`src/rtl/bin2bcd_seq.sv`:
```
// bin2bcd_seq: sequential binary-to-BCD converter (shift-and-add-3), one bit per clock.
// The result is held stable on o_digits for the seven-segment display stage, and
// code 4'hF asks that stage to blank a digit.
// Optional build macro BIN2BCD_LZB_EN enables leading-zero blanking on the result.
module bin2bcd_seq #(
  parameter int DIGITS = 4,
  parameter int WIDTH  = 14
) (
  input  logic                  i_clk_10mhz,
  input  logic                  i_rst,
  input  logic                  i_start,
  input  logic [WIDTH-1:0]      i_value,
  output logic                  o_busy,
  output logic                  o_done,
  output logic [DIGITS*4-1:0]   o_digits,
  output logic                  o_overflow
);

  localparam int CW = $clog2(WIDTH + 1);
  localparam int AW = DIGITS * 4;

  function automatic logic [63:0] pow10(input int n);
    logic [63:0] r;
    r = 64'd1;
    for (int k = 0; k < n; k++) r = r * 64'd10;
    return r;
  endfunction

  // Smallest value that no longer fits in DIGITS decimal digits.
  localparam logic [63:0] LIMIT = pow10(DIGITS);
  // If the input range never reaches LIMIT the flag folds to constant 0.
  localparam bit OVF_POSSIBLE = ((64'd1 << WIDTH) > LIMIT);

  typedef enum logic [1:0] {IDLE, SHIFT, DONE} state_t;

  state_t              state_q;
  logic [CW-1:0]       cnt_q;
  logic [WIDTH-1:0]    sr_q;
  logic [AW-1:0]       acc_q;
  logic                ovf_q;
  logic                busy_q;
  logic                done_q;
  logic [AW-1:0]       digits_q;
  logic                ovf_out_q;

  logic                ovf_d;
  logic [AW-1:0]       acc_adj;
  logic [AW+WIDTH-1:0] shifted;
  logic [AW-1:0]       disp_d;

  assign ovf_d   = OVF_POSSIBLE && (64'(i_value) >= LIMIT);
  assign shifted = {acc_adj, sr_q} << 1;

  // Add 3 to every accumulator digit >= 5 so the next doubling carries correctly.
  always_comb begin
    acc_adj = acc_q;
    for (int d = 0; d < DIGITS; d++)
      if (acc_q[4*d +: 4] >= 4'd5) acc_adj[4*d +: 4] = acc_q[4*d +: 4] + 4'd3;
  end

`ifdef BIN2BCD_LZB_EN
  logic lead;
  // Final display value: blank zeros above the top nonzero digit; digit 0 always shows.
  always_comb begin
    disp_d = acc_q;
    lead   = 1'b1;
    for (int d = DIGITS - 1; d >= 1; d--) begin
      if (lead && (acc_q[4*d +: 4] == 4'd0)) disp_d[4*d +: 4] = 4'hF;
      else                                    lead = 1'b0;
    end
    if (ovf_q) disp_d = '1;
  end
`else
  // Final display value: plain BCD, or all blanks when the value did not fit.
  always_comb begin
    disp_d = acc_q;
    if (ovf_q) disp_d = '1;
  end
`endif

  // Control FSM plus datapath; outputs only move at DONE or on reset.
  always_ff @(posedge i_clk_10mhz or posedge i_rst) begin
    if (i_rst) begin
      state_q   <= IDLE;
      cnt_q     <= '0;
      sr_q      <= '0;
      acc_q     <= '0;
      ovf_q     <= 1'b0;
      busy_q    <= 1'b0;
      done_q    <= 1'b0;
      digits_q  <= '0;
      ovf_out_q <= 1'b0;
    end else begin
      done_q <= 1'b0;
      case (state_q)
        IDLE: begin
          if (i_start) begin
            sr_q    <= i_value;
            acc_q   <= '0;
            cnt_q   <= '0;
            ovf_q   <= ovf_d;
            busy_q  <= 1'b1;
            state_q <= SHIFT;
          end
        end
        SHIFT: begin
          acc_q <= shifted[AW+WIDTH-1:WIDTH];
          sr_q  <= shifted[WIDTH-1:0];
          cnt_q <= cnt_q + CW'(1);
          if (cnt_q == CW'(WIDTH - 1)) state_q <= DONE;
        end
        DONE: begin
          digits_q  <= disp_d;
          ovf_out_q <= ovf_q;
          done_q    <= 1'b1;
          busy_q    <= 1'b0;
          state_q   <= IDLE;
        end
        default: state_q <= IDLE;
      endcase
    end
  end

  assign o_busy     = busy_q;
  assign o_done     = done_q;
  assign o_digits   = digits_q;
  assign o_overflow = ovf_out_q;

endmodule
```
`config.mk`:
```
export PLATFORM = ihp-sg13g2
export DESIGN_NAME = bin2bcd_seq
export DESIGN_NICKNAME = d
export VERILOG_FILES = /design/src/rtl/bin2bcd_seq.sv
export SDC_FILE = /design/constraint.sdc
export NUM_CORES = 1
export LEC_CHECK = 0
export ABC_AREA = 1
export BUFFER_PORTS_ARGS = -buffer_cell sg13g2_buf_2
export CAP_MARGIN = 20
export CORE_MARGIN = 24
export CORE_UTILIZATION = 57
export CTS_CLUSTER_SIZE = 7
export DETAILED_ROUTE_END_ITERATION = 16
export HOLD_SLACK_MARGIN = 0.12
export PLACE_DENSITY = 0.77
export SLEW_MARGIN = 20
export SYNTH_ARGS = -nofsm -noshare
export SYNTH_HDL_FRONTEND = slang
export SYNTH_SLANG_ARGS = --single-unit
```
`constraint.sdc`:
```
create_clock -name i_clk_10mhz -period 2.16 [get_ports i_clk_10mhz]
set_clock_uncertainty 0.05 [all_clocks]
set_input_delay 0.54 -clock i_clk_10mhz [delete_from_list [all_inputs] [get_ports i_clk_10mhz]]
set_output_delay 0.54 -clock i_clk_10mhz [all_outputs]
set_load 0.02 [all_outputs]
```
==> results by group, run 1 <==
Die
  • CORE AREA: 0.00785 mm²
  • Die footprint: 0.0192 mm²
  • Horizontal die dimension: 139 µm
  • Initial Utilization: 59.7%
  • Top-Level Pins: 36
  • Die Y: 139 µm
  • Number of cell rows: 23
  • N_taps: 0

Place
  • Post-detailed-placement half-perimeter wirelength: 6.01 mm
  • Count of buffers inserted at the top-level ports: 35
  • Routability congestion estimate from global placement: 0.493
  • Cell area reported after detailed placement: 0.00505 mm²

Clock tree
  • Buffer count from post-CTS setup fixing: 0
  • Clock sink count: 56
  • Clock edge transition at the registers on the reported setup and hold paths: 0.05 ns
  • Cts bufs inserted: 9
  • Hold_buf cts: 0
  • Worst-Skew Late Latency: 0.23 ns
  • Number of gates given a new drive strength after cts: 0
  • Deepest level of the CTS H-tree: 3
  • Clock tree root buffer cell: buf_4
  • Clock tree from TritonCTS: done
  • Buffers from clock root to sink, at most: 2

Cells and area
  • Antenna diodes: 0
  • Synth-to-layout area growth: 10.6%
  • Number of nets in the finished design: 368
  • Share of post-route cells with drive strength above 1: 15.8%
  • Finished layout cell area: 0.00518 mm²

Job
  • Reported max-cap violation count: 0

Detailed routing
  • Overall via count from detail_route: 2049
  • Routed length on Metal2: 4.27 mm
  • Router iterations before antenna repair: 4
  • Number of DRC violations after detailed routing: 0
  • Avg WL per Cell: 22.1 µm
  • Total routed wirelength: 7.70 mm
  • Routed via count divided by cell count: 5.87
  • First-iteration detailed-routing DRC count: 148
  • Antenna Violating Nets Remaining: 0
  • Wire length on Metal3: 3.29 mm
  • Length of routed Metal4 wiring: 147 µm

Global route
  • Global route overflow: 0
  • Number of antenna violations at the first check in global routing: 0
  • Global-route wire length before repair: 12.7 mm
  • Global-route usage over all layers: 5.73%
  • Vias in the first global route: 2148
  • Maximum number of pins on one net before global-route repair: 9

Logic synthesis
  • Seq cells post-synth: 56
  • Number of standard cells after synthesis: 291
  • Post-synthesis average cell area: 16.1 µm²
  • Netlist cell types: 21
  • Number of warning messages in the yosys log: 1
  • Netlist Area Pre-Place: 0.00468 mm²
  • Post-Synthesis Net Count: 308
  • Sequential share of the synthesized area: 58.6%

STA
  • Fmax: 862 MHz
  • Slew headroom: 91.1%
  • Final setup vio count: 0
  • Final-report max-slew violation count: 0
  • Number of max-fanout violations in the final report: 0
  • Smallest hold slack: 0.239 ns
  • Transition at the pin with the smallest max-transition slack: 0.222 ns
  • Unrepaired setup endpoints after global routing: false
  • Accumulated negative setup slack: 0 ns
  • Final number of hold-violating endpoints: 0
  • Minimum clock period after layout: 1.16 ns
  • Final clock period utilization by the worst path: 53.7%

Setup path
  • CP required: 2.22 ns
  • Type of the setup path with the least slack: flip-flop to flip-flop
  • Peak fanout along the critical path: 8
  • Startpoint Class: flip-flop
  • Endpoint kind of the worst setup timing path: flip-flop
  • Arrival @ worst endpoint: 1.22 ns

Worst hold path
  • Worst hold path type: flip-flop to flip-flop

Power
  • Leak: 191 nW
  • Pwr/cell area: 692 mW/mm²
  • Peak VDD IR: 5.64 mV

Status
  • Outcome: complete, no violations
==> critical path, cell delays in order (launching register included) <==
cell and delay (ns):
dfrbpq_1 0.23, inv_4 0.05, nor2_2 0.10, inv_4 0.06, nor2_2 0.09, buf_1 0.17, buf_1 0.20, a22oi_1 0.09
==> metal layers <==
layer   vias to the layer above  GRT usage, %  share of wire [%]
Metal1                     1097             -                  -
Metal2                      924          15.0                 55
Metal3                       28          8.65                 43
Metal4                        0             0                1.9
Metal5                        -             0                  0
==> sequential cells by signal, summed over array words and instances (netlist names) <==
signal,count
cnt_q,4
ovf_q,1
o_busy,1
sr_q,14
acc_q,16
o_digits,16
state_q,2
o_done,1
o_overflow,1
==> synth_stat cells (all sizes together) <==
cell type / count / area (µm²)
nand3b: 1 / 12.7
buf: 10 / 129
dfrbpq: 56 / 2740
nand3: 12 / 109
nand2: 65 / 479
xnor2: 4 / 58.1
nor4: 1 / 10.9
o21ai: 32 / 290
a22oi: 29 / 315
and2: 2 / 18.1
inv: 59 / 341
a21oi: 7 / 63.5
a21o: 1 / 12.7
nor2: 12 / 98.0
==> report_power, final <==
group          switching (mW)  internal (mW)
clock network           0.204          0.154
registers               0.164           2.02
logic                   0.650          0.394
total                    1.02           2.57
==> final timing paths <==
check,start,endpoint,slack [ns],depth (start not counted)
hold / removal,o_busy,o_busy,0.24,2
hold reg to reg,o_busy,o_busy,0.24,2
max in group asynchronous,i_rst,o_busy,1.03,4
setup reg to reg,state_q[1],o_digits[5],1.0,7
min in group asynchronous,i_rst,acc_q[0],0.55,2
setup / recovery,state_q[1],o_digits[5],1.0,7
==> layout make-up <==
cell class | count | area [µm²]
clock buffer | 9 | 131
fill | 406 | 2670
inverter | 59 | 341
multi-input combinational | 166 | 1470
sequential | 56 | 2740
timing repair buffer | 59 | 494
==> cells by family after synthesis <==
group	after synthesis	synth area share, %
DFF	56	58.6
AOI/OAI and AO/OA	69	14.6
xor gates and xnor gates	4	1.24
buffers and inverters	69	10.0
and+or+nand+nor	93	15.5
==> stage by stage <==
stage / util, % / std cells / worst slack, ns / total power, mW
after floorplan: - / 291 / 0.381 / 2.94
after global placement: 64.3 / 340 / 0.825 / 3.20
after detailed placement: 64.3 / 340 / 0.781 / 3.25
after CTS: 66.0 / 349 / 1.01 / 3.61
after global routing: 66.0 / 349 / 0.907 / 3.82
final: 66.0 / 349 / 1.00 / 3.58
==> layout by cell type (no fill, tap or decap), drive strengths merged <==
master and count:
buf 68, nand2 65, inv 59, dfrbpq 56, o21ai 32, a22oi 29, nand3 12, nor2 12
a21oi 7, xnor2 4, and2 2, nand3b 1, a21o 1, nor4 1
Note: power is estimated with default switching activity, not from simulation.
==> inputs of run 2 (changes only) <==
==> constraint.sdc (replaced) <==
create_clock -name i_clk_10mhz -period 1.09 [get_ports i_clk_10mhz]
set_clock_uncertainty 0.05 [all_clocks]
set_input_delay 0.2725 -clock i_clk_10mhz [delete_from_list [all_inputs] [get_ports i_clk_10mhz]]
set_output_delay 0.2725 -clock i_clk_10mhz [all_outputs]
set_load 0.02 [all_outputs]
==> run 2 against run 1 <==
Against the previous run:
- global-route usage rose by 0.16 points
- maximum frequency grew 18%
- die area is the same
- sequential power up 99%
- register-to-register slack worse by 0.89 ns
- final area grew 2.6%
- combinational power grew 110%
- final cell count rose by 2.3%
- utilization rose by 1.7 points
- first-iteration DRC count rose by 25%
- flip-flop and latch count unchanged
==> results by group, run 2 (same netlist as run 1, synthesis figures left out) <==
Cells and area
  • Number of nets in the finished design: 376 (+2.2%)
  • Share of post-route cells with drive strength above 1: 18.8% (+3.0 points)
  • Number of fillers in the final layout: 390 (-3.9%)
  • Most frequent cells in the layout: 63 x nand2_1, 56 x dfrbpq_1, 53 x inv_1, 42 x buf_2, 32 x o21ai_1
  • Synth-to-layout area growth: 13.4%
  • Most frequent standard cell in the layout excluding fill and tap cells: nand2_1
  • Finished layout cell area: 0.00531 mm² (+2.6%)
  • Final standard cell count with taps included and fillers excluded: 357 (+2.3%)
  • Antenna diodes: 0 (unchanged)

Setup path
  • Arrival @ worst endpoint: 1.04 ns (-0.18 ns)
  • Type of the setup path with the least slack: flip-flop to flip-flop
  • Endpoint kind of the worst setup timing path: flip-flop
  • Peak fanout along the critical path: 8 (unchanged)
  • CP required: 1.15 ns (-1.07 ns)
  • Startpoint Class: flip-flop

Die
  • N_taps: 0 (unchanged)
  • Number of cell rows: 23 (unchanged)
  • CORE AREA: 0.00785 mm² (unchanged)
  • Die footprint: 0.0192 mm² (unchanged)
  • Die Y: 139 µm (unchanged)
  • Initial Utilization: 59.7% (unchanged)
  • Horizontal die dimension: 139 µm (unchanged)
  • Top-Level Pins: 36 (unchanged)

Detailed routing
  • First-iteration detailed-routing DRC count: 185 (+25%)
  • Antenna Violating Nets Remaining: 0 (unchanged)
  • Router iterations before antenna repair: 4 (unchanged)
  • Overall via count from detail_route: 2105 (+2.7%)
  • Routed via count divided by cell count: 5.90 (+0.43%)
  • Number of DRC violations after detailed routing: 0 (unchanged)
  • Avg WL per Cell: 22.6 µm (+2.4%)
  • Total routed wirelength: 8.07 mm (+4.7%)

Place
  • Post-detailed-placement half-perimeter wirelength: 6.40 mm (+6.4%)
  • Worst-case setup slack after placement: 0.0946 ns (-0.686 ns)
  • Routability congestion estimate from global placement: 0.501 (+1.7%)
  • Cell area reported after detailed placement: 0.00517 mm² (+2.6%)
  • Count of buffers inserted at the top-level ports: 35 (unchanged)
  • Placed Cells: 348 (+2.4%)

Status
  • Outcome: complete, no violations

Power
  • Pwr/cell area: 1360 mW/mm² (+96%)
  • Peak VDD IR: 9.75 mV (+73%)
  • Total Power: 7.21 mW (+100%)
  • Leak: 188 nW (-1.7%)

Global route
  • Maximum number of pins on one net before global-route repair: 9 (unchanged)
  • Number of antenna violations at the first check in global routing: 0 (unchanged)
  • Global-route wire length before repair: 12.9 mm (+2.1%)
  • Global route overflow: 0 (unchanged)
  • Global-route usage over all layers: 5.89% (+0.16 points)
  • Vias in the first global route: 2128 (-0.93%)

STA
  • Unrepaired setup endpoints after global routing: false
  • Final number of hold-violating endpoints: 0 (unchanged)
  • Transition at the pin with the smallest max-transition slack: 0.252 ns (+0.0291 ns)
  • Final setup vio count: 0 (unchanged)
  • Accumulated negative setup slack: 0 ns (unchanged)
  • Slew headroom: 90.0% (-1.2 points)
  • Final-report max-slew violation count: 0 (unchanged)
  • Fmax: 1020 MHz (+18%)
  • Number of max-fanout violations in the final report: 0 (unchanged)
  • Final setup slack of the worst path: 0.107 ns (-0.893 ns)
  • Final clock period utilization by the worst path: 90.2% (+36 points)
  • Minimum clock period after layout: 0.983 ns (-0.177 ns)

Clock tree
  • Cts bufs inserted: 9 (unchanged)
  • Worst-Skew Late Latency: 0.24 ns (about the same)
  • Clock tree from TritonCTS: done
  • Clock tree root buffer cell: buf_4
  • Clock sink count: 56 (unchanged)
  • Clock edge transition at the registers on the reported setup and hold paths: 0.05 ns (about the same)
  • Buffers from clock root to sink, at most: 2 (unchanged)
  • Deepest level of the CTS H-tree: 3 (unchanged)

Worst hold path
  • Worst hold path type: input pin to flip-flop

Job
  • Reported max-cap violation count: 0 (unchanged)
run 2: cell count changes in the layout (fill, tap and decap cells not counted):
| cell | before | now |
|---|---|---|
| buf_8 | 0 | 3 |
| buf_1 | 23 | 20 |
| inv_2 | 2 | 3 |
| buf_2 | 36 | 42 |
| inv_1 | 54 | 53 |
| buf_4 | 9 | 11 |
run 2: timing repair:
action                     in CTS  in global routing
setup buffers                   0                  0
setup endpoints to repair       0                  1
resized for setup               0                  1
hold buffers                    0                  0
run 2: final cells by class:
class	count	area [µm²]	area share, %
flip-flops and latches	56	2740	51.7
multi-input cells	166	1470	27.6
repair buffers	67	626	11.8
inverters	59	343	6.46
clock buffers	9	131	2.46
run 2: per-stage QoR:
step / util [%] / hold WS [ns]
finish: 67.7 / 0.176
global route: 67.7 / 0.158
CTS: 67.6 / 0.160
detailed placement: 66.0 / 0.225
global placement: 66.0 / 0.222
floorplan: - / 0.212
run 2: worst paths after layout:
kind / start / slack, ns / end / cells past startpoint
max in group asynchronous: i_rst / 0.43 / acc_q[10] / 3
worst min register to register: o_busy / 0.24 / o_busy / 2
min in group asynchronous: i_rst / 0.26 / sr_q[8] / 2
worst max-delay path: state_q[0] / 0.11 / sr_q[8] / 6
worst max register to register: state_q[0] / 0.11 / sr_q[8] / 6
worst min-delay path: i_value[0] / 0.18 / sr_q[0] / 3
run 2: per-layer routing:
| layer | routed length, µm | global-route usage [%] |
|---|---|---|
| Metal5 | 0 | 0 |
| Metal4 | 280 | 0 |
| Metal3 | 3400 | 8.56 |
| Metal2 | 4390 | 15.9 |
run 2: worst max-delay path, stage by stage (launching register included):
cell and delay [ns]:
dfrbpq_1 0.22, inv_2 0.06, nor2_2 0.08, buf_2 0.15, buf_1 0.14, nand2_1 0.08, a22oi_1 0.08
run 2: power breakdown:
group,internal [mW],total [mW],switching (mW)
logic,0.853,2.16,1.31
clock network,0.305,0.716,0.411
registers,4.00,4.33,0.336
total,5.16,7.21,2.05
==> inputs of run 3 (changes only) <==
--- a/config.mk
+++ b/config.mk
@@ -13,7 +13,7 @@
 export CTS_CLUSTER_SIZE = 7
 export DETAILED_ROUTE_END_ITERATION = 16
 export HOLD_SLACK_MARGIN = 0.12
-export PLACE_DENSITY = 0.77
+export PLACE_DENSITY = 0.81
 export SLEW_MARGIN = 20
 export SYNTH_ARGS = -nofsm -noshare
 export SYNTH_HDL_FRONTEND = slang
==> run 3 against run 2 <==
Against the previous run:
- count of clock-buffer cells in the layout unchanged
- final area up 0.72%
- sequential power about the same
- first-iteration DRC count down 28%
- via count down 1.1%
- final cell count down 0.28%
- sequential share of layout area down 0.33 points
- wire length up 0.36%
- total power up 0.58%
- utilization up 0.49 points
- maximum frequency down 3.7%
- highest routed layer unchanged
==> results by group, run 3 (same netlist as run 1, synthesis figures left out) <==
Status
  • Outcome: complete, no violations

Power
  • Combinational share of power: 30.3% (+0.3 points)
  • Pwr/cell area: 1360 mW/mm² (-0.13%)
  • Total Power: 7.25 mW (+0.58%)
  • Switching part of the total: 28.6% (+0.15 points)
  • Internal: 5.18 mW (+0.37%)
  • Peak VDD IR: 12.4 mV (+27%)
  • Leak: 186 nW (-1.2%)
  • Net switching power: 2.08 mW (+1.1%)
  • Relative contribution of the clock network to total power: 9.9% (about the same)
  • Sequential share of power: 59.7% (-0.4 points)

Setup path
  • Largest delay contributor family on the critical path: simple AND/OR/NAND/NOR gates
  • CP Cell Sequence: inv_2, nor2_2, buf_1, nand3b_1, o21ai_1
  • Crit-path slowest cell: buf_1
  • Type of the setup path with the least slack: flip-flop to flip-flop
  • Arrival @ worst endpoint: 1.08 ns (+0.04 ns)
  • Endpoint kind of the worst setup timing path: flip-flop
  • Peak fanout along the critical path: 8 (unchanged)
  • Bufs and invs on worst path: 2 (-1)
  • CP required: 1.15 ns (about the same)
  • Startpoint Class: flip-flop
  • Delay contributed by the slowest stage of the critical path: 0.23 ns (about the same)

Die
  • Initial Utilization: 59.7% (unchanged)
  • Die Y: 139 µm (unchanged)
  • Number of cell rows: 23 (unchanged)
  • Top-Level Pins: 36 (unchanged)
  • Die footprint: 0.0192 mm² (unchanged)
  • N_taps: 0 (unchanged)
  • Horizontal die dimension: 139 µm (unchanged)
  • CORE AREA: 0.00785 mm² (unchanged)

Place
  • Routability congestion estimate from global placement: 0.509 (+1.5%)
  • Cell area reported after detailed placement: 0.00518 mm² (+0.18%)
  • Worst-case setup slack after placement: 0.0639 ns (-0.0307 ns)
  • Post-detailed-placement half-perimeter wirelength: 6.37 mm (-0.37%)
  • Count of buffers inserted at the top-level ports: 35 (unchanged)

STA
  • Minimum clock period after layout: 1.02 ns (+0.0378 ns)
  • Final setup vio count: 0 (unchanged)
  • Final-report max-slew violation count: 0 (unchanged)
  • Final setup slack of the worst path: 0.0690 ns (-0.0378 ns)
  • Slew headroom: 91.9% (+1.9 points)
  • Number of max-fanout violations in the final report: 0 (unchanged)
  • Final clock period utilization by the worst path: 93.7% (+3.5 points)
  • Transition at the pin with the smallest max-transition slack: 0.203 ns (-0.0489 ns)
  • Fmax: 979 MHz (-3.7%)
  • Accumulated negative setup slack: 0 ns (unchanged)
  • Final number of hold-violating endpoints: 0 (unchanged)
  • Smallest hold slack: 0.157 ns (-0.0190 ns)

Job
  • Reported max-cap violation count: 0 (unchanged)

Detailed routing
  • Router iterations before antenna repair: 4 (unchanged)
  • Total routed wirelength: 8.10 mm (+0.36%)
  • Number of DRC violations after detailed routing: 0 (unchanged)
  • First-iteration detailed-routing DRC count: 134 (-28%)
  • Antenna Violating Nets Remaining: 0 (unchanged)
  • Avg WL per Cell: 22.7 µm (+0.64%)
  • Overall via count from detail_route: 2082 (-1.1%)
  • Routed via count divided by cell count: 5.85 (-0.81%)

Clock tree
  • Worst-Skew Late Latency: 0.24 ns (about the same)
  • Clock tree root buffer cell: buf_4
  • Clock tree from TritonCTS: done
  • Cts bufs inserted: 9 (unchanged)
  • Buffers from clock root to sink, at most: 2 (unchanged)
  • Clock sink count: 56 (unchanged)
  • Deepest level of the CTS H-tree: 3 (unchanged)
  • Clock edge transition at the registers on the reported setup and hold paths: 0.05 ns (about the same)

Worst hold path
  • Worst hold path type: input pin to flip-flop

Global route
  • Maximum number of pins on one net before global-route repair: 9 (unchanged)
  • Global route overflow: 0 (unchanged)
  • Number of antenna violations at the first check in global routing: 0 (unchanged)
  • Global-route wire length before repair: 13.4 mm (+3.3%)
  • Vias in the first global route: 2159 (+1.5%)
  • Global-route usage over all layers: 6.11% (+0.21 points)

Cells and area
  • Share of post-route cells with drive strength above 1: 19.9% (+1.2 points)
  • Antenna diodes: 0 (unchanged)
  • Number of nets in the finished design: 375 (-0.27%)
  • Finished layout cell area: 0.00535 mm² (+0.72%)
  • Synth-to-layout area growth: 14.3%
  • Most frequent cells in the layout: 62 x nand2_1, 55 x dfrbpq_1, 53 x inv_1, 39 x buf_2, 32 x o21ai_1
  • Most frequent standard cell in the layout excluding fill and tap cells: nand2_1
==> run 3: cell count changes in the layout (fill, tap and decap cells not counted) <==
cell / delta
buf_1: -3
dfrbpq_2: +1
buf_8: +1
buf_4: +4
nand2_1: -1
dfrbpq_1: -1
nand2_2: +1
buf_2: -3
==> run 3: final timing paths <==
kind / cells after the start / slack [ns] / end / startpoint
max: 5 / 0.07 / acc_q[15] / state_q[0]
min: 3 / 0.16 / sr_q[0] / i_value[0]
max reg2reg: 5 / 0.07 / acc_q[15] / state_q[0]
min reg2reg: 2 / 0.24 / o_busy / o_busy
max in group asynchronous: 4 / 0.45 / o_digits[14] / i_rst
min in group asynchronous: 2 / 0.29 / sr_q[5] / i_rst
==> run 3: layout make-up <==
cell class / instances / area, µm²
sequential: 56 / 2750
multi-input combinational: 166 / 1470
clock buffer: 9 / 131
inverter: 59 / 343
timing repair buffer: 66 / 659
fill: 392 / 2500
==> run 3: metrics by stage <==
stage / std cells / utilization [%]
floorplan: 291 / -
global placement: 346 / 66.1
detailed placement: 346 / 66.1
CTS: 355 / 67.7
global route: 356 / 68.2
finish: 356 / 68.2
==> run 3: power by group through the flow <==
stage | clock network [mW] | logic, mW | registers [mW]
2_1_floorplan | 0 | 1.38 | 4.43
3_3_place_gp | 0 | 2.02 | 4.34
3_5_place_dp | 0 | 2.15 | 4.37
4_1_cts | 0.738 | 2.16 | 4.33
5_1_grt | 0.808 | 2.49 | 4.40
6_report | 0.722 | 2.20 | 4.33
==> run 3: per-layer routing <==
metal / wire [µm] / track usage, % / vias to the layer above
Metal4: 223 / 0 / 0
Metal5: 0 / 0 / -
Metal1: - / - / 1109
Metal3: 3540 / 9.07 / 46
Metal2: 4330 / 16.2 / 927
==> run 3: worst min-delay path: cells and delay by family <==
| family | cells | cell delay [ns] |
|---|---|---|
| buffers and inverters | 1 | 0.06 |
| and+or+nand+nor | 1 | 0.04 |
| AOI/OAI and AO/OA | 1 | 0.04 |
==> run 3: timing repair <==
item                                    CTS  global route
setup buffers                             0             1
resized for setup                         0             6
hold buffers                              0             0
endpoints found under the setup margin    0            11
endpoints found under the hold margin     0             0
